The PDK used here is IHP SG13G2 with a modified .lib file: the timing, capacitance and power values were changed, while the .lef, .gds and wire RC files are unchanged. All results below are for the modified .lib, and differ from what the original PDK gives.

### src/rtl/demo_pkg.sv
// Shared constants, state encoding and scene table for the demo sequencer.
package demo_pkg;

    localparam logic [1:0] ST_IDLE     = 2'd0;
    localparam logic [1:0] ST_FADE_IN  = 2'd1;
    localparam logic [1:0] ST_PLAY     = 2'd2;
    localparam logic [1:0] ST_FADE_OUT = 2'd3;

    typedef enum logic [1:0] {
        IDLE     = ST_IDLE,
        FADE_IN  = ST_FADE_IN,
        PLAY     = ST_PLAY,
        FADE_OUT = ST_FADE_OUT
    } state_e;

    localparam logic [3:0] VOL_MAX = 4'd15;

    // Scene index -> {channel mask s4..s1, effect select}.
    function automatic logic [5:0] scene_entry(input logic [2:0] scene);
        logic [5:0] e;
        case (scene)
            3'd0:    e = {4'b0001, 2'd0};
            3'd1:    e = {4'b0011, 2'd0};
            3'd2:    e = {4'b0111, 2'd1};
            3'd3:    e = {4'b1111, 2'd1};
            3'd4:    e = {4'b1110, 2'd2};
            3'd5:    e = {4'b1101, 2'd2};
            3'd6:    e = {4'b1011, 2'd3};
            default: e = {4'b1111, 2'd3};
        endcase
        return e;
    endfunction

endpackage

### src/rtl/demo_sequencer_scene_rom.sv
// Combinational scene lookup; its outputs are registered by the parent.
module scene_rom
    import demo_pkg::*;
(
    input  logic [2:0] scene_i,
    output logic [3:0] mask_o,
    output logic [1:0] fx_o
);

    // Table lookup for the scene being entered or held.
    always_comb begin
        {mask_o, fx_o} = scene_entry(scene_i);
    end

endmodule

### src/rtl/demo_sequencer.sv
// Scene scheduler: walks the song order on bar ticks, ramps master volume
// on frame ticks, and drives channel mask / effect select per scene.
//
// Handshake: none. bar_tick and frame_tick are single-cycle strobes with no
// back-pressure; a strobe is consumed only by the state that uses it and only
// while pause is low. Every output comes straight from a register.
module demo_sequencer
    import demo_pkg::*;
#(
    parameter int NUM_SCENES     = 8,
    parameter int BARS_PER_SCENE = 4,
    parameter int LOOP_SCENE     = 1
) (
    input  logic       clock,
    input  logic       reset,
    input  logic       bar_tick,
    input  logic       frame_tick,
    input  logic       pause,
    output logic [2:0] scene_o,
    output logic [3:0] ch_mask,
    output logic [1:0] fx_sel,
    output logic [3:0] vol,
    output logic       scene_start,
    output logic [1:0] state_o
);

    localparam logic [2:0] SCENE_LAST = 3'(NUM_SCENES - 1);
    localparam logic [2:0] SCENE_LOOP = 3'(LOOP_SCENE);
    localparam logic [3:0] BAR_LAST   = 4'(BARS_PER_SCENE - 1);

    state_e     state_q, state_d;
    logic [2:0] scene_q, scene_d;
    logic [3:0] bar_cnt_q, bar_cnt_d;
    logic [3:0] vol_q, vol_d;
    logic       start_q, start_d;
    logic [3:0] mask_q, mask_d;
    logic [1:0] fx_q, fx_d;
    logic [3:0] rom_mask;
    logic [1:0] rom_fx;

    // Table entry for the scene that will be current after this edge.
    scene_rom u_scene_rom (
        .scene_i (scene_d),
        .mask_o  (rom_mask),
        .fx_o    (rom_fx)
    );

    // Next-state logic: timeline advance, volume ramp and scene entry pulse.
    always_comb begin
        state_d   = state_q;
        scene_d   = scene_q;
        bar_cnt_d = bar_cnt_q;
        vol_d     = vol_q;
        start_d   = 1'b0;
        if (!pause) begin
            case (state_q)
                IDLE: begin
                    if (bar_tick) begin
                        state_d   = FADE_IN;
                        scene_d   = 3'd0;
                        bar_cnt_d = 4'd0;
                        vol_d     = 4'd0;
                        start_d   = 1'b1;
                    end
                end
                FADE_IN: begin
                    if (frame_tick) begin
                        if (vol_q == VOL_MAX) begin
                            state_d   = PLAY;
                            bar_cnt_d = 4'd0;
                        end else begin
                            vol_d = vol_q + 4'd1;
                        end
                    end
                end
                PLAY: begin
                    if (bar_tick) begin
                        if (bar_cnt_q == BAR_LAST) begin
                            bar_cnt_d = 4'd0;
                            if (scene_q == SCENE_LAST) begin
                                state_d = FADE_OUT;
                            end else begin
                                scene_d = scene_q + 3'd1;
                                start_d = 1'b1;
                            end
                        end else begin
                            bar_cnt_d = bar_cnt_q + 4'd1;
                        end
                    end
                end
                FADE_OUT: begin
                    if (frame_tick) begin
                        if (vol_q == 4'd0) begin
                            state_d = FADE_IN;
                            scene_d = SCENE_LOOP;
                            start_d = 1'b1;
                        end else begin
                            vol_d = vol_q - 4'd1;
                        end
                    end
                end
                default: state_d = IDLE;
            endcase
        end
        // Outputs are silent while idle, otherwise follow the scene table.
        if (state_d == IDLE) begin
            mask_d = 4'd0;
            fx_d   = 2'd0;
        end else begin
            mask_d = rom_mask;
            fx_d   = rom_fx;
        end
    end

    // State and output registers with synchronous reset.
    always_ff @(posedge clock) begin
        if (reset) begin
            state_q   <= IDLE;
            scene_q   <= 3'd0;
            bar_cnt_q <= 4'd0;
            vol_q     <= 4'd0;
            start_q   <= 1'b0;
            mask_q    <= 4'd0;
            fx_q      <= 2'd0;
        end else begin
            state_q   <= state_d;
            scene_q   <= scene_d;
            bar_cnt_q <= bar_cnt_d;
            vol_q     <= vol_d;
            start_q   <= start_d;
            mask_q    <= mask_d;
            fx_q      <= fx_d;
        end
    end

    assign scene_o     = scene_q;
    assign ch_mask     = mask_q;
    assign fx_sel      = fx_q;
    assign vol         = vol_q;
    assign scene_start = start_q;
    assign state_o     = state_q;

endmodule

### config.mk
export PLATFORM = ihp-sg13g2
export DESIGN_NAME = demo_sequencer
export DESIGN_NICKNAME = d
export VERILOG_FILES = /design/src/rtl/demo_pkg.sv /design/src/rtl/demo_sequencer_scene_rom.sv /design/src/rtl/demo_sequencer.sv
export SDC_FILE = /design/constraint.sdc
export NUM_CORES = 1
export LEC_CHECK = 0
export CORE_ASPECT_RATIO = 1.2
export CORE_MARGIN = 24
export CORE_UTILIZATION = 30
export CTS_CLUSTER_DIAMETER = 100
export DETAILED_ROUTE_END_ITERATION = 7
export DONT_BUFFER_PORTS = 1
export GPL_TIMING_DRIVEN = 0
export LIB_FILES = /design/modified/sg13g2_stdcell_typ_1p20V_25C.lib
export SYNTH_ARGS = -nofsm -noshare
export SYNTH_HDL_FRONTEND = slang
export SYNTH_SLANG_ARGS = --single-unit
### constraint.sdc
create_clock -name clock -period 1.75 [get_ports clock]
set_input_delay 0.4375 -clock clock [delete_from_list [all_inputs] [get_ports clock]]
set_output_delay 0.4375 -clock clock [all_outputs]
set_load 0.005 [all_outputs]
### ihp-sg13g2_excerpts/config.mk
# Some lines of ihp-sg13g2/config.mk
# A value set with ?= is a default, which the design's own settings replace.
export DONT_USE_CELLS += \
sg13g2_lgcp_1 \
sg13g2_sighold \
sg13g2_slgcp_1 \
sg13g2_dfrbp_2
export MIN_ROUTING_LAYER    ?= Metal2
export MAX_ROUTING_LAYER    ?= Metal5
### ihp-sg13g2_excerpts/tech.lef
# Some lines of ihp-sg13g2/lef/sg13g2_tech.lef
LAYER Metal2
  TYPE ROUTING ;
  DIRECTION VERTICAL ;
  PITCH 0.48 ;
  WIDTH 0.20 ;
END Metal2
LAYER Metal3
  TYPE ROUTING ;
  DIRECTION HORIZONTAL ;
  PITCH 0.42 ;
  WIDTH 0.20 ;
END Metal3
LAYER Metal4
  TYPE ROUTING ;
  DIRECTION VERTICAL ;
  PITCH 0.48 ;
  WIDTH 0.20 ;
END Metal4
LAYER Metal5
  TYPE ROUTING ;
  DIRECTION HORIZONTAL ;
  PITCH 0.42 ;
  WIDTH 0.20 ;
END Metal5
# Some lines of ihp-sg13g2/lef/sg13g2_stdcell.lef
SITE CoreSite
  CLASS CORE ;
  SIZE 0.48 BY 3.78 ;
END CoreSite
### ihp-sg13g2_excerpts/setRC.tcl
# Some lines of ihp-sg13g2/setRC.tcl
# Resistance in kohm and capacitance in pF, per um of wire. Final timing uses extracted values instead.
set_layer_rc -layer Metal2 -resistance 2.53519E-03 -capacitance 1.69121E-04
set_layer_rc -layer Metal3 -resistance 1.54329E-03 -capacitance 1.82832E-04
set_layer_rc -layer Metal4 -resistance 6.31424E-04 -capacitance 1.66454E-04
set_layer_rc -layer Metal5 -resistance 6.84051E-04 -capacitance 8.57431E-05
set_wire_rc -signal -resistance 2.07259E-03 -capacitance 1.73072E-04
set_wire_rc -clock -resistance 2.48603E-03 -capacitance 1.44812E-04
### ihp-sg13g2_excerpts/modified/cells.lib
/* modified .lib (not the original values) */
/* Excerpt of the modified library that the flow read. Cells: for some kinds of gate, the type with
   the most instances after synthesis of the first run. It also covers part of the worst setup path
   after synthesis of the first run. Delay tables are given for some arcs of that path, cut to the
   rows and columns near its slews and loads. Of an arc's conditions, only those that set its delay
   on the path are kept. The other tables are samples, cut to their first index points. Other cells,
   attributes and tables are omitted. */
/* /design/modified/sg13g2_stdcell_typ_1p20V_25C.lib (modified) */
library (sg13g2_stdcell_typ_1p20V_25C) {
  delay_model : table_lookup;
  capacitive_load_unit (1,pf);
  leakage_power_unit : "1pW";
  time_unit : "1ns";
  voltage_unit : "1V";
  input_threshold_pct_fall : 50;
  input_threshold_pct_rise : 50;
  nom_voltage : 1.2;
  output_threshold_pct_fall : 50;
  output_threshold_pct_rise : 50;
  slew_lower_threshold_pct_fall : 20;
  slew_lower_threshold_pct_rise : 20;
  slew_upper_threshold_pct_fall : 80;
  slew_upper_threshold_pct_rise : 80;
  power_lut_template (POWER_7x7ds1) {
    variable_1 : input_transition_time;
    variable_2 : total_output_net_capacitance;
  }
  lu_table_template (TIMING_DELAY_7x7ds1) {
    variable_1 : input_net_transition;
    variable_2 : total_output_net_capacitance;
  }
  power_lut_template (passive_POWER_7x1ds1) {
    variable_1 : input_transition_time;
  }
  cell (sg13g2_a21o_1) {
    area : 12.7008;
    pin (X) {
      direction : "output";
      function : "((A1*A2)+B1)";
      timing () {
        related_pin : "B1";
        timing_sense : positive_unate;
        timing_type : combinational;
        when : "(A1 * !A2)";
        cell_fall (TIMING_DELAY_7x7ds1) {
          index_1 ("0.0186, 0.0966, 0.174");
          index_2 ("0.001, 0.0234, 0.039");
          values ( \
            "0.0712108, 0.122255, 0.150654", \
            "0.0968145, 0.148153, 0.176803", \
            "0.115465, 0.168003, 0.196806" \
          );
        }
      }
    }
    pin (A1) {
      direction : "input";
      capacitance : 0.00244582;
    }
    pin (A2) {
      direction : "input";
      capacitance : 0.00252661;
    }
    pin (B1) {
      direction : "input";
      capacitance : 0.00236847;
    }
  }
  cell (sg13g2_a21oi_1) {
    area : 9.072;
    cell_leakage_power : 278.179;
    pin (Y) {
      direction : "output";
      function : "!((A1*A2)+B1)";
      internal_power () {
        related_pin : "B1";
        rise_power (POWER_7x7ds1) {
          index_1 ("0.0186, 0.0966");
          index_2 ("0.001, 0.0234");
          values ( \
            "0.00390246, 0.00468108", \
            "0.00379902, 0.00424802" \
          );
        }
      }
    }
    pin (A1) {
      direction : "input";
      capacitance : 0.00271253;
    }
    pin (A2) {
      direction : "input";
      capacitance : 0.00274454;
    }
    pin (B1) {
      direction : "input";
      capacitance : 0.00259046;
    }
  }
  cell (sg13g2_and2_1) {
    area : 9.072;
    cell_leakage_power : 276.596;
    pin (X) {
      direction : "output";
      function : "(A*B)";
      timing () {
        related_pin : "A";
        timing_sense : positive_unate;
        timing_type : combinational;
        cell_rise (TIMING_DELAY_7x7ds1) {
          index_1 ("0.0186, 0.0966");
          index_2 ("0.001, 0.0234");
          values ( \
            "0.0404415, 0.0824", \
            "0.0600772, 0.102629" \
          );
        }
      }
    }
    pin (A) {
      direction : "input";
      capacitance : 0.00277139;
    }
    pin (B) {
      direction : "input";
      capacitance : 0.00276437;
    }
  }
  cell (sg13g2_buf_2) {
    area : 9.072;
    pin (X) {
      direction : "output";
      function : "A";
      timing () {
        related_pin : "A";
        timing_sense : positive_unate;
        timing_type : combinational;
        cell_fall (TIMING_DELAY_7x7ds1) {
          index_1 ("0.0186, 0.0966, 0.174");
          index_2 ("0.001, 0.0468");
          values ( \
            "0.0476172, 0.095603", \
            "0.0759164, 0.124916", \
            "0.094522, 0.145007" \
          );
        }
      }
    }
    pin (A) {
      direction : "input";
      capacitance : 0.00269784;
    }
  }
  cell (sg13g2_buf_4) {
    area : 14.5152;
    cell_leakage_power : 445.307;
    pin (X) {
      direction : "output";
      function : "A";
      timing () {
        related_pin : "A";
        timing_sense : positive_unate;
        timing_type : combinational;
        cell_fall (TIMING_DELAY_7x7ds1) {
          index_1 ("0.0186, 0.0966, 0.174");
          index_2 ("0.001, 0.0936, 0.156");
          values ( \
            "0.0487068, 0.0987839, 0.126406", \
            "0.0778792, 0.128743, 0.156488", \
            "0.0971295, 0.14962, 0.17734" \
          );
        }
      }
    }
    pin (A) {
      direction : "input";
      capacitance : 0.00381321;
    }
  }
  cell (sg13g2_dfrbpq_1) {
    area : 48.9888;
    cell_leakage_power : 959.77;
    pin (Q) {
      direction : "output";
      function : "IQ";
      timing () {
        related_pin : "CLK";
        timing_sense : non_unate;
        timing_type : rising_edge;
        cell_rise (TIMING_DELAY_7x7ds1) {
          index_1 ("0.0186, 0.0966, 0.174");
          index_2 ("0.001, 0.0234");
          values ( \
            "0.118797, 0.168383", \
            "0.147351, 0.197374", \
            "0.16686, 0.21679" \
          );
        }
      }
    }
    pin (CLK) {
      direction : "input";
      capacitance : 0.00246502;
      internal_power () {
        rise_power (passive_POWER_7x1ds1) {
          index_1 ("0.0186, 0.0966, 0.174");
          values ( \
            "0.0124829, 0.0120464, 0.0120762" \
          );
        }
      }
    }
    pin (D) {
      direction : "input";
      capacitance : 0.00126346;
    }
    pin (RESET_B) {
      direction : "input";
      capacitance : 0.00452713;
    }
    ff (IQ,IQN) {
      clear : "RESET_B'";
      clocked_on : "CLK";
      next_state : "D";
    }
  }
  cell (sg13g2_inv_1) {
    area : 5.4432;
    cell_leakage_power : 109.626;
    pin (Y) {
      direction : "output";
      function : "!(A)";
      timing () {
        related_pin : "A";
        timing_sense : negative_unate;
        timing_type : combinational;
        cell_rise (TIMING_DELAY_7x7ds1) {
          index_1 ("0.0186, 0.0966");
          index_2 ("0.001, 0.0234");
          values ( \
            "0.0117219, 0.0483912", \
            "0.022705, 0.072606" \
          );
        }
      }
    }
    pin (A) {
      direction : "input";
      capacitance : 0.00266673;
    }
  }
  cell (sg13g2_nand2b_1) {
    area : 9.072;
    cell_leakage_power : 330.548;
    pin (Y) {
      direction : "output";
      function : "!(!A_N*B)";
      timing () {
        related_pin : "A_N";
        timing_sense : positive_unate;
        timing_type : combinational;
        cell_rise (TIMING_DELAY_7x7ds1) {
          index_1 ("0.0186, 0.0966, 0.174");
          index_2 ("0.001, 0.0234");
          values ( \
            "0.0369838, 0.0834697", \
            "0.0606632, 0.107554", \
            "0.0755972, 0.122917" \
          );
        }
      }
    }
    pin (A_N) {
      direction : "input";
      capacitance : 0.00289241;
    }
    pin (B) {
      direction : "input";
      capacitance : 0.00390273;
    }
  }
  cell (sg13g2_nor2_1) {
    area : 7.2576;
    cell_leakage_power : 136.824;
    pin (Y) {
      direction : "output";
      function : "!(A+B)";
      internal_power () {
        related_pin : "B";
        rise_power (POWER_7x7ds1) {
          index_1 ("0.0186, 0.0966, 0.174");
          index_2 ("0.001, 0.0234");
          values ( \
            "0.0023832, 0.00282896", \
            "0.0022942, 0.00255872", \
            "0.00245861, 0.00253512" \
          );
        }
      }
    }
    pin (A) {
      direction : "input";
      capacitance : 0.00374004;
    }
    pin (B) {
      direction : "input";
      capacitance : 0.00359044;
    }
  }
  cell (sg13g2_nor3_1) {
    area : 9.072;
    pin (Y) {
      direction : "output";
      function : "!(A+B+C)";
      timing () {
        related_pin : "C";
        timing_sense : negative_unate;
        timing_type : combinational;
        cell_rise (TIMING_DELAY_7x7ds1) {
          index_1 ("0.0186, 0.0966");
          index_2 ("0.001, 0.0234");
          values ( \
            "0.0483736, 0.225195", \
            "0.0703366, 0.251082" \
          );
        }
      }
    }
    pin (A) {
      direction : "input";
      capacitance : 0.00370351;
    }
    pin (B) {
      direction : "input";
      capacitance : 0.00371738;
    }
    pin (C) {
      direction : "input";
      capacitance : 0.00356547;
    }
  }
  cell (sg13g2_nor3_2) {
    area : 16.3296;
    pin (Y) {
      direction : "output";
      function : "!(A+B+C)";
      timing () {
        related_pin : "C";
        timing_sense : negative_unate;
        timing_type : combinational;
        cell_fall (TIMING_DELAY_7x7ds1) {
          index_1 ("0.0966, 0.174");
          index_2 ("0.001, 0.0468");
          values ( \
            "0.0381836, 0.106886", \
            "0.0478637, 0.137453" \
          );
        }
      }
    }
    pin (A) {
      direction : "input";
      capacitance : 0.00708442;
    }
    pin (B) {
      direction : "input";
      capacitance : 0.00707471;
    }
    pin (C) {
      direction : "input";
      capacitance : 0.00685338;
    }
  }
  cell (sg13g2_o21ai_1) {
    area : 9.072;
    cell_leakage_power : 292.538;
    pin (Y) {
      direction : "output";
      function : "!((A1+A2)*B1)";
      timing () {
        related_pin : "A1";
        timing_sense : negative_unate;
        timing_type : combinational;
        cell_rise (TIMING_DELAY_7x7ds1) {
          index_1 ("0.0186, 0.0966, 0.174");
          index_2 ("0.001, 0.0234, 0.039");
          values ( \
            "0.046789, 0.156539, 0.231689", \
            "0.0667438, 0.179222, 0.25457", \
            "0.0797188, 0.198635, 0.274259" \
          );
        }
      }
    }
    pin (A1) {
      direction : "input";
      capacitance : 0.00380985;
    }
    pin (A2) {
      direction : "input";
      capacitance : 0.00377488;
    }
    pin (B1) {
      direction : "input";
      capacitance : 0.00362688;
    }
  }
  cell (sg13g2_or2_1) {
    area : 9.072;
    cell_leakage_power : 180.385;
    pin (X) {
      direction : "output";
      function : "(A+B)";
      timing () {
        related_pin : "B";
        timing_sense : positive_unate;
        timing_type : combinational;
        cell_fall (TIMING_DELAY_7x7ds1) {
          index_1 ("0.0186, 0.0966");
          index_2 ("0.001, 0.0234");
          values ( \
            "0.0645122, 0.113096", \
            "0.0884827, 0.137716" \
          );
        }
      }
    }
    pin (A) {
      direction : "input";
      capacitance : 0.00227125;
    }
    pin (B) {
      direction : "input";
      capacitance : 0.00211335;
    }
  }
  cell (sg13g2_tiehi) {
    area : 7.2576;
    cell_leakage_power : 116.713;
    pin (L_HI) {
      direction : "output";
      function : "1";
    }
  }
  cell (sg13g2_xor2_1) {
    area : 14.5152;
    cell_leakage_power : 238.414;
    pin (X) {
      direction : "output";
      function : "(A^B)";
      timing () {
        related_pin : "A";
        timing_sense : non_unate;
        timing_type : combinational;
        cell_rise (TIMING_DELAY_7x7ds1) {
          index_1 ("0.0186, 0.0966, 0.174");
          index_2 ("0.001, 0.0234, 0.039");
          values ( \
            "0.0393466, 0.127747, 0.188292", \
            "0.0585175, 0.149924, 0.210666", \
            "0.0702495, 0.168592, 0.229843" \
          );
        }
      }
    }
    pin (A) {
      direction : "input";
      capacitance : 0.00792847;
    }
    pin (B) {
      direction : "input";
      capacitance : 0.00708714;
    }
  }
}
# results with the modified .lib
# Word level (Yosys, flattened, before mapping)
# Index checks and enable logic that the tools add are counted.
# word_totals
output_inout_bits,16
ff_bits,20
in_bits,5
# classes
n_mux,37
n_addsub,4
n_eq_ne,19
reduce_logical,10
bitwise,1
# op_table
operator,n
6-bit case mux with 7 select lines,1
4-bit two-way mux,9
4-bit case mux with 3 select lines,2
3-bit two-way mux,7
2-bit two-way mux,9
2-bit inequality test (second input constant),7
3-bit equality test (second input constant),4
3-bit case mux with 3 select lines,1
4-bit by 1-bit adder with 4-bit output (second input constant),2
2-bit case mux with 4 select lines,1
7-bit AND reduction,1
3-bit by 2-bit equality test with 1-bit output (second input constant),2
1-bit two-way mux,6
6-bit AND reduction,1
3-bit nonzero test,2
2-bit equality test (second input constant),2
4-bit by 2-bit equality test with 1-bit output (second input constant),1
4-bit equality test (second input constant),1
2-bit zero test,2
4-bit zero test,1
2-bit OR reduction,2
4-bit by 1-bit subtractor with 4-bit output (second input constant),1
3-bit by 1-bit adder with 3-bit output (second input constant),1
3-bit by 1-bit equality test with 1-bit output (second input constant),1
4 further kinds,4

# Longest topological paths before layout
# Gate-level depths: netlist of the first run.
# logic_depth
ltp_word,8
ltp_mapped,8
ltp_nobuf,6

# Modules after synthesis
# From an unflattened synthesis of the first run, not the netlist that was laid out.
# hier_totals
hier_cells,158
hier_area_um2,2333.2
# by_module_without_submodules
module,cells_each,area_per_inst_um2,instances
demo_sequencer,149,2246.1,1
scene_rom,9,87.1,1

# Worst setup path after synthesis of the first run
# Ideal clock, no wire load.
# synth_path
path_kind,input -> register
from,input port pause
to,register mask_q[2] (netlist: ch_mask[2])
cell_stages,8
t_required_ps,1658
t_arrival_ps,1046
setup_slack_ps,612
path_buffers,2
path_cell_list,buf_4 -> or2_1 -> nor4_2 -> a21oi_1 -> a21o_1 -> buf_2 -> nor3_1 -> nor3_2
# synth_via
elab_chain_len,3
word_cells_on_any_way,12
# synth_lines
item,line_no,source
"start, declared",demo_sequencer.sv:18,"input logic pause,"
3-bit two-way mux / 2-bit two-way mux (equally long branches),demo_sequencer.sv:55,if (!pause) begin
"3-bit equality test, or another cell as far along",demo_pkg.sv:21,case (scene)
6-bit case mux with 7 select lines / 2-bit OR reduction (equally long branches),-,
"end signal, assigned",demo_sequencer.sv:131,mask_q <= mask_d;
"end, declared",demo_sequencer.sv:36,"logic [3:0] mask_q, mask_d;"
# Several ways; a longest one is shown, not always the timed one.
# A chain may end at the register's enable or synchronous reset.

# Worst setup path after layout of the first run
# layout_path
from,register vol_q[0] (netlist: vol[0])
to,register mask_q[1] (netlist: ch_mask[1])
# layout_via
elab_chain_len,7
word_cells_on_any_way,22
# layout_lines
item,line_no,source
"start, declared",demo_sequencer.sv:34,"logic [3:0] vol_q, vol_d;"
"start signal, assigned",demo_sequencer.sv:129,vol_q <= vol_d;
4-bit zero test / 4-bit equality test (equally long branches),"demo_sequencer.sv:93, demo_sequencer.sv:68",
"3-bit two-way mux, or another cell as far along",demo_sequencer.sv:93,if (vol_q == 4'd0) begin
"3-bit two-way mux, or another cell as far along",demo_sequencer.sv:92,if (frame_tick) begin
3-bit case mux with 3 select lines / 2-bit case mux with 4 select lines (equally long branches),demo_sequencer.sv:56,case (state_q)
3-bit two-way mux / 2-bit two-way mux (equally long branches),demo_sequencer.sv:55,
"3-bit equality test, or another cell as far along",demo_pkg.sv:21,
6-bit case mux with 7 select lines / 2-bit OR reduction (equally long branches),-,
# Several ways; a longest one is shown, not always the timed one.

# Cells and area after synthesis of the first run, for the excerpt's cell types
# synth_cell_usage
cell_type,n,total_area_um2
dfrbpq_1,20,979.8
a21oi_1,16,145.2
nor2_1,16,116.1
nand2b_1,9,81.6
o21ai_1,9,81.6
nor3_1,7,63.5
inv_1,7,38.1
or2_1,5,45.4
a21o_1,4,50.8
buf_4,3,43.5
and2_1,3,27.2
xor2_1,2,29.0
nor3_2,1,16.3
buf_2,1,9.1
tiehi,1,7.3
types not in the excerpt (18),50,611.3
all cells,154,2345.9

# Cell delays on the worst setup path before layout of the first run
# Ideal clock, no wire load.
# synth_launch
path_kind,input -> register
input_arrival_ns,0.4375
# synth_arcs
cell_type,pins,edges,in_slew_ns,load_cap_pF,cell_delay_ns,out_arrival_ns
buf_4,A to X,fall to fall,0.0000,0.0326,0.0588,0.4963
or2_1,B to X,fall to fall,0.0303,0.0066,0.0802,0.5765
nor4_2,D to Y,fall to rise,0.0290,0.0091,0.1010,0.6776
a21oi_1,A2 to Y,rise to fall,0.1267,0.0023,0.0681,0.7457
a21o_1,B1 to X,fall to fall,0.0370,0.0026,0.0810,0.8267
buf_2,A to X,fall to fall,0.0211,0.0264,0.0751,0.9018
nor3_1,C to Y,fall to rise,0.0409,0.0071,0.1028,1.0046
nor3_2,C to Y,rise to fall,0.1167,0.0013,0.0411,1.0458
# synth_capture
t_arrival_ns,1.0458
t_required_ns,1.6578
setup_slack_ns,0.6120

# results with the modified .lib
==> summary.txt, run 1 <==
Timing
  • Minimum clock period: 1285 ps
  • Period utilization: 0.7340
  • Max Clk Rate: 0.7785 GHz
  • Post-Route Setup TNS: 0 ps
  • Setup violations, final: 0
  • Unrepaired setup endpoints after global routing: no
  • Final Hold Viols: 0
  • Worst slew pin tran: 282.9 ps
  • Max-fanout violation count: 0
  • Final max-slew violation count: 0
  • Slew headroom: 0.8872
  • Worst Skew: 7.972 ps

Logic synthesis
  • Netlist Area Pre-Place: 0.002346 sq mm
  • Post-synth cell types: 33
  • Synthesized area per cell: 15.23 sq um
  • Post-Synthesis Cells: roughly 150
  • Register area share after synthesis: 0.4177
  • Yosys warns: 1
  • Top cell type's share of synthesized area: 0.4177
  • Top area cells in the synthesized netlist: dfrbpq_1, a21oi_1, nor2_1, buf_16, nand2b_1
  • FF+latch count, synth: 20
  • Area leader, netlist: dfrbpq_1

Finish
  • Final #Nets: 191
  • Ant diodes: 0
  • Area grow syn2layout: 10.83%
  • Share of layout cells above drive strength 1: 0.09783
  • Post-Layout Cell Count: 184

Setup path
  • Slowest CP cell: nor4_2
  • RR Endpoint: ch_mask[1]
  • Crit Path Max Fanout: 8
  • Worst Path Required: 1800 ps
  • Top delay family on crit path: simple AND/OR/NAND/NOR gates
  • Worst reg2reg setup slack: approximately 470 ps
  • WP depth: 8
  • RR Startpoint: vol[0]
  • Max incr delay on CP: 280 ps
  • Reg2Reg Depth: 8
  • WP buf/inv: 2
  • CP arrival: 1340 ps
  • Element type at the critical path start: flop
  • Critical-path cell list: buf_16 > buf_1 > nor4_2 > and3_1 > a21oi_2 > o21ai_1 > xor2_1 > a21oi_1
  • Critical path class: flop to flop
  • Worst Setup End Kind: flop

Placed design
  • HPWL Detailed: 3.320 mm
  • Routability cong.: 0.4676
  • Post-Place Cells: 179
  • PortBufs: 0

Pwr
  • Pwr Density: 404.4 mW/mm^2
  • Cell internal pwr: 912.3 uW
  • Sw Share: 0.1317
  • Clock power share: 0.262
  • Combinational power share: 0.062
  • Leak pwr: around 0.61 uW
  • Total net switching power: 138.5 uW
  • Maximum vdd drop: 0.001799 V
  • Sequential power share: 0.675

CTS
  • Clock Pin Slew Worst Setup and Hold Paths: 40 ps
  • Number of CTS-inserted buffers: 5
  • Post-CTS Setup Repair Bufs: 0
  • CTS root buffer: buf_4
  • Worst-skew pair later-pin latency: 150 ps
  • H-tree depth: 2
  • Maximum root-to-sink buffer count: 2
  • Clock sinks: 20
  • CTS tree: done
  • Cts hold-fix bufs: 0
  • Resized cells post-CTS: 0

Global route
  • Antenna violations before repair: 0
  • Gr ovfl total: 0
  • Vias in the first global route: 1110
  • All-layer global routing usage: 0.03201
  • Largest net degree at the start of global routing: 10
  • First-pass GRT wire length: 6.602 mm

Detailed routing
  • Post-route ant nets: 0
  • Drt pass-1 iters: 4
  • Via Count: 1139
  • DRC Markers: 0
  • Vias per cell: 6.190
  • DRT Wirelength: 4.242 mm
  • Routed len/inst: 23.05 um
  • DR iter-0 viols: 30

Die
  • Die area: about 0.019 sq mm
  • Starting density of the core: 0.3207
  • # Taps: 0
  • I/O pin count: 21
  • Core footprint: 0.007316 sq mm
  • Die Width: between 100 and 150 um
  • Die H: around 140 um
  • Rows: 24

Hold path
  • Hold crit path type: flop to flop
  • Hold wc startpoint: bar_cnt_q[1]
  • Worst hold path cell count: 2
  • Hold EP: bar_cnt_q[1]

Outcome
  • Outcome: complete, no violations

Flow run
  • Maxcap violations: 0
==> layout make-up <==
class	count	area (sq um)
plain buffers	8	157.9
clock buffers	5	72.58
fillers	474	4716
inverters	7	38.10
multi-input cells	118	1163
flip-flops and latches	20	979.8
tie cells	20	145.2
repair buffers	6	43.55
==> worst max path at each step <==
| stage | startpoint | end | slack [ps] |
|---|---|---|---|
| finish | vol[0] | ch_mask[1] | 470 |
| global route | vol[0] | ch_mask[2] | 390 |
| CTS | vol[0] | ch_mask[1] | 480 |
| detailed placement | pause | ch_mask[2] | 430 |
| global placement | pause | ch_mask[2] | 540 |
| floorplan | pause | ch_mask[2] | 610 |
==> metrics by stage <==
stage	hold WS [ps]	util	instance area, sq um	power [uW]	setup slack [ps]
6_report	232.2	0.3554	2600	1051	465.4
5_1_grt	254.8	0.3554	2600	1087	394.3
4_1_cts	238.7	0.3554	2600	1062	478.3
3_5_place_dp	231.9	0.3455	2527	781.8	429.4
3_3_place_gp	231.7	0.3395	2484	779.6	541.7
2_1_floorplan	216.2	-	2484	768.2	612.0
==> synth_stat cells <==
cell      count
a21oi_1      16
nor2b_1       4
nand3b_1      2
nor4_2        2
xor2_1        2
nor2_2        1
and3_1        2
nor3_2        1
nand4_1       5
and2_1        3
a21o_1        4
buf_16        2
a22oi_1       3
buf_2         1
inv_1         7
buf_4         3
nand3_1       6
nor2b_2       1
tiehi         1
a221oi_1      4
nor3_1        7
nand2b_1      9
nand2_1       9
nor2_1       16
or4_1         1
or3_1         1
dfrbpq_1     20
and3_2        1
a21oi_2       1
buf_1         2
o21ai_1       9
or2_1         5
nor4_1        3
==> cell usage in the layout, fill, tap and decap left out, drive strengths merged, types with 2 or more instances in the layout <==
cell type,Yosys,final
dfrbpq,20,20
tiehi,1,20
buf,8,19
nor2,17,17
a21oi,17,17
nand2,9,9
nand2b,9,9
o21ai,9,9
nor3,8,8
inv,7,7
nand3,6,6
nand4,5,5
or2,5,5
nor2b,5,5
nor4,5,5
a21o,4,4
a221oi,4,4
a22oi,3,3
and2,3,3
and3,3,3
nand3b,2,2
xor2,2,2
==> kinds of logic after synthesis <==
family          after synthesis  synth area share
compound gates               37            0.1631
xor+xnor                      2           0.01237
buf+inv                      15           0.08353
flops                        20            0.4177
other cells                   1          0.003094
simple gates                 79            0.3202
==> worst reg2reg max path: stages (launching register included) <==
cell,delay [ps]
dfrbpq_1,170
buf_16,70
buf_1,110
nor4_2,280
and3_1,140
a21oi_2,50
o21ai_1,200
xor2_1,110
a21oi_1,50
==> sequential cells by signal (all words and copies together), names as in the netlist <==
register	flops
bar_cnt_q	4
ch_mask	4
fx_sel	2
scene_o	3
scene_start	1
state_o	2
vol	4
==> routing by layer <==
layer / part of all wire / vias up / wire length, um / track usage
Metal3: 0.44 / 26 / 1882 / 0.05155
Metal2: 0.53 / 510 / 2264 / 0.07893
Metal4: 0.022 / 0 / 94 / 0
Metal5: 0 / - / 0 / 0
Metal1: - / 603 / - / -
==> power by group through the flow <==
stage	combinational (uW)	clock, uW	sequential (uW)
finish	65.7	276	710
global placement	62.7	0	717
CTS	65.1	287	710
detailed placement	65.0	0	717
global route	71.9	306	710
floorplan	53.1	0	715
Power figures use the tool's default switching activity.
==> inputs of run 2 (changes only) <==
--- a/config.mk
+++ b/config.mk
@@ -5,6 +5,7 @@
 export SDC_FILE = /design/constraint.sdc
 export NUM_CORES = 1
 export LEC_CHECK = 0
+export ABC_AREA = 1
 export CORE_ASPECT_RATIO = 1.2
 export CORE_MARGIN = 24
 export CORE_UTILIZATION = 30
==> constraint.sdc (replaced) <==
create_clock -name clock -period 1.2 [get_ports clock]
set_input_delay 0.3 -clock clock [delete_from_list [all_inputs] [get_ports clock]]
set_output_delay 0.3 -clock clock [all_outputs]
set_load 0.005 [all_outputs]
# results with the modified .lib
==> run 2 against run 1 <==
Net effect: maximum frequency is 46% higher; design area is 0.56% lower; worst hold slack better by 16 ps; die area is 0.60% higher; global-route usage is 0.084 points lower; power is 44% higher; via count is 5.7% lower.
==> summary.txt, run 2 <==
Outcome
  • Outcome: complete, no violations

CTS
  • H-tree depth: 2 (unchanged)
  • Worst-skew pair later-pin latency: 140 ps (about the same)
  • Clock sinks: 20 (unchanged)
  • Post-CTS Setup Repair Bufs: 0 (unchanged)
  • Cts hold-fix bufs: 0 (unchanged)
  • Number of CTS-inserted buffers: 5 (unchanged)
  • Resized cells post-CTS: 0 (unchanged)
  • Maximum root-to-sink buffer count: 2 (unchanged)
  • CTS root buffer: buf_4
  • CTS tree: done
  • Clock Pin Slew Worst Setup and Hold Paths: 30 ps (about the same)

Finish
  • Ant diodes: 0 (unchanged)
  • Share of layout cells above drive strength 1: 0.1374 (+0.03961)
  • Most common cell after layout, fill and taps aside: nand2_1
  • Most frequent cells in the layout: nand2_1, inv_1, dfrbpq_1, tiehi, nand3_1
  • Area grow syn2layout: 9.195%
  • Final #Nets: 218 (+14%)

Die
  • # Taps: 0 (unchanged)
  • Core footprint: 0.007620 sq mm (+4.2%)
  • Rows: 25 (+4.2%)
  • Starting density of the core: 0.3107 (-0.009970)
  • Die Width: 129.1 um (+0.29%)
  • I/O pin count: 21 (unchanged)
  • Die H: 145.3 um (+0.31%)
  • Die area: 0.01876 sq mm (+0.60%)

Detailed routing
  • Post-route ant nets: 0 (unchanged)
  • Metal2 WL: 2.271 mm (+0.31%)
  • Drt pass-1 iters: 4 (unchanged)
  • DR iter-0 viols: 23 (-23%)
  • DR WL Metal3: 1.800 mm (-4.4%)
  • Vias per cell: 5.090 (-18%)
  • DR WL Metal4: 15 um (-84%)
  • Via Count: 1074 (-5.7%)
  • DRC Markers: 0 (unchanged)
  • DRT Wirelength: 4.087 mm (-3.7%)
  • Routed len/inst: 19.37 um (-16%)
  • Highest routed layer: Metal4

Hold path
  • Hold EP: scene_start
  • Hold wc startpoint: pause
  • Hold crit path type: input port to flop
  • Worst hold path cell count: 3 (+1)

Setup path
  • RR Startpoint: state_o[1]
  • RR Endpoint: ch_mask[1]
  • Crit Path Max Fanout: 7 (-1)
  • Top delay family on crit path: simple AND/OR/NAND/NOR gates
  • Critical path class: flop to flop
  • Element type at the critical path start: flop
  • Worst reg2reg setup slack: 320 ps (-150 ps)
  • Slowest CP cell: dfrbpq_1
  • CP arrival: 940 ps (-400 ps)
  • Max incr delay on CP: 230 ps (-50 ps)
  • Top cell by count, worst path: nand2_1
  • Worst Path Required: 1250 ps (-550 ps)
  • WP buf/inv: 3 (+1)
  • Critical-path cell list: inv_1 > nand2_1 > inv_1 > nor2_2 > nand2_1 > nor2_1 > a21oi_2 > inv_1 > nand2_1 > nand2_1 > nand2_1 > nand2_1
  • Reg2Reg Depth: 12 (+4)
  • Worst Setup End Kind: flop

Placed design
  • HPWL Detailed: 3.267 mm (-1.6%)
  • Routability cong.: 0.4600 (-1.6%)
  • PortBufs: 0 (unchanged)
  • Pre-CTS setup slack: 272.7 ps (-156.7 ps)

Logic synthesis
  • Register area share after synthesis: 0.4138 (-0.003860)
  • FF+latch count, synth: 20 (unchanged)
  • Top cell type's share of synthesized area: 0.4138 (-0.003860)
  • Area leader, netlist: dfrbpq_1
  • Yosys warns: 1 (unchanged)
  • Most common flop cell mapped by yosys: dfrbpq_1
  • Synth top cells by count: nand2_1, inv_1, dfrbpq_1, nand3_1, a21oi_1
  • Post-synth cell types: 26 (-21%)
  • Most numerous cell in the Yosys netlist: nand2_1
  • Top area cells in the synthesized netlist: dfrbpq_1, nand2_1, inv_1, nand3_1, a21oi_1
  • Netlist Area Pre-Place: 0.002368 sq mm (+0.93%)
  • Post-Synthesis Cells: 186 (+21%)
  • Synthesized area per cell: 12.73 sq um (-16%)

Timing
  • Max-fanout violation count: 0 (unchanged)
  • Max Clk Rate: 1.135 GHz (+46%)
  • Unrepaired setup endpoints after global routing: no
  • Final max-slew violation count: 0 (unchanged)
  • Setup violations, final: 0 (unchanged)
  • Period utilization: 0.7339 (about the same)
  • Final worst slack: 319.3 ps (-146.2 ps)
  • Final Hold Viols: 0 (unchanged)
  • Slew headroom: 0.9335 (+0.04629)
  • Worst slew pin tran: 166.8 ps (-116.1 ps)
  • Worst Skew: 3.481 ps (-4.491 ps)
  • Post-Route Setup TNS: 0 ps (unchanged)
  • Minimum clock period: 880.7 ps (-403.8 ps)

Global route
  • Largest net degree at the start of global routing: 9 (-1)
  • First-pass GRT wire length: 6.422 mm (-2.7%)
  • Gr ovfl total: 0 (unchanged)
  • All-layer global routing usage: 0.03117 (-0.0008429)
  • Vias in the first global route: 1039 (-6.4%)
  • Antenna violations before repair: 0 (unchanged)

Pwr
  • Maximum vdd drop: 0.004102 V (+130%)
  • Pwr Density: 584.6 mW/mm^2 (+45%)
  • Leak pwr: 0.6369 uW (+4.6%)

Flow run
  • Maxcap violations: 0 (unchanged)
run 2: worst reg2reg max path, delay by kind of cell, from the launching register on:
family          cells  stage delay (ps)
flops               1              230
simple gates        8              330
compound gates      1               80
buf+inv             3              150
run 2: per-layer routing:
| layer | global-route usage | vias up |
|---|---|---|
| Metal1 | - | 626 |
| Metal2 | 0.07755 | 441 |
| Metal3 | 0.04966 | 7 |
| Metal4 | 0 | 0 |
| Metal5 | 0 | - |
run 2: area by class of cell:
class | count | area (sq um)
fill | 532 | 5035
multi-input combinational | 128 | 1138
sequential | 20 | 979.8
inverter | 35 | 212.3
tie | 20 | 145.2
clock buffer | 5 | 72.58
buffer | 2 | 30.84
timing repair buffer | 1 | 7.258
run 2: how the worst max path moves through the flow:
| stage | from | end | slack, ps | depth (start not counted) |
|---|---|---|---|---|
| after floorplan | bar_tick | ch_mask[2] | 350 | 11 |
| after detailed placement | bar_tick | vol[1] | 270 | 8 |
| after global placement | bar_tick | ch_mask[2] | 260 | 11 |
| final | state_o[1] | ch_mask[1] | 320 | 12 |
| after CTS | state_o[1] | vol[1] | 310 | 9 |
| after global routing | vol[3] | ch_mask[1] | 220 | 10 |
run 2: per-stage QoR:
stage	power (uW)	utilization	std cells	hold slack [ps]	area, sq um
4_1_cts	1530	0.3393	211	247.2	2586
3_5_place_dp	1127	0.3298	206	253.8	2513
6_report	1511	0.3393	211	248.6	2586
3_3_place_gp	1126	0.3288	205	255.4	2506
2_1_floorplan	1112	-	205	232.0	2506
5_1_grt	1564	0.3393	211	250.5	2586
run 2: cells by family (layout without fill, tap and decap cells):
family / after synthesis / in the layout / synth area share
other: 1 / 20 / 0.003065
DFF: 20 / 20 / 0.4138
buffers and inverters: 37 / 43 / 0.1027
xor gates and xnor gates: 2 / 2 / 0.01226
and+or+nand+nor: 95 / 95 / 0.3372
AOI/OAI and AO/OA: 31 / 31 / 0.1310
run 2: where the power goes:
| part | internal [uW] | switching (uW) | total, uW |
|---|---|---|---|
| clock | 256 | 137 | 394 |
| sequential | 1030 | 3.71 | 1030 |
| combinational | 32.0 | 52.1 | 84.2 |
| total | 1320 | 193 | 1510 |
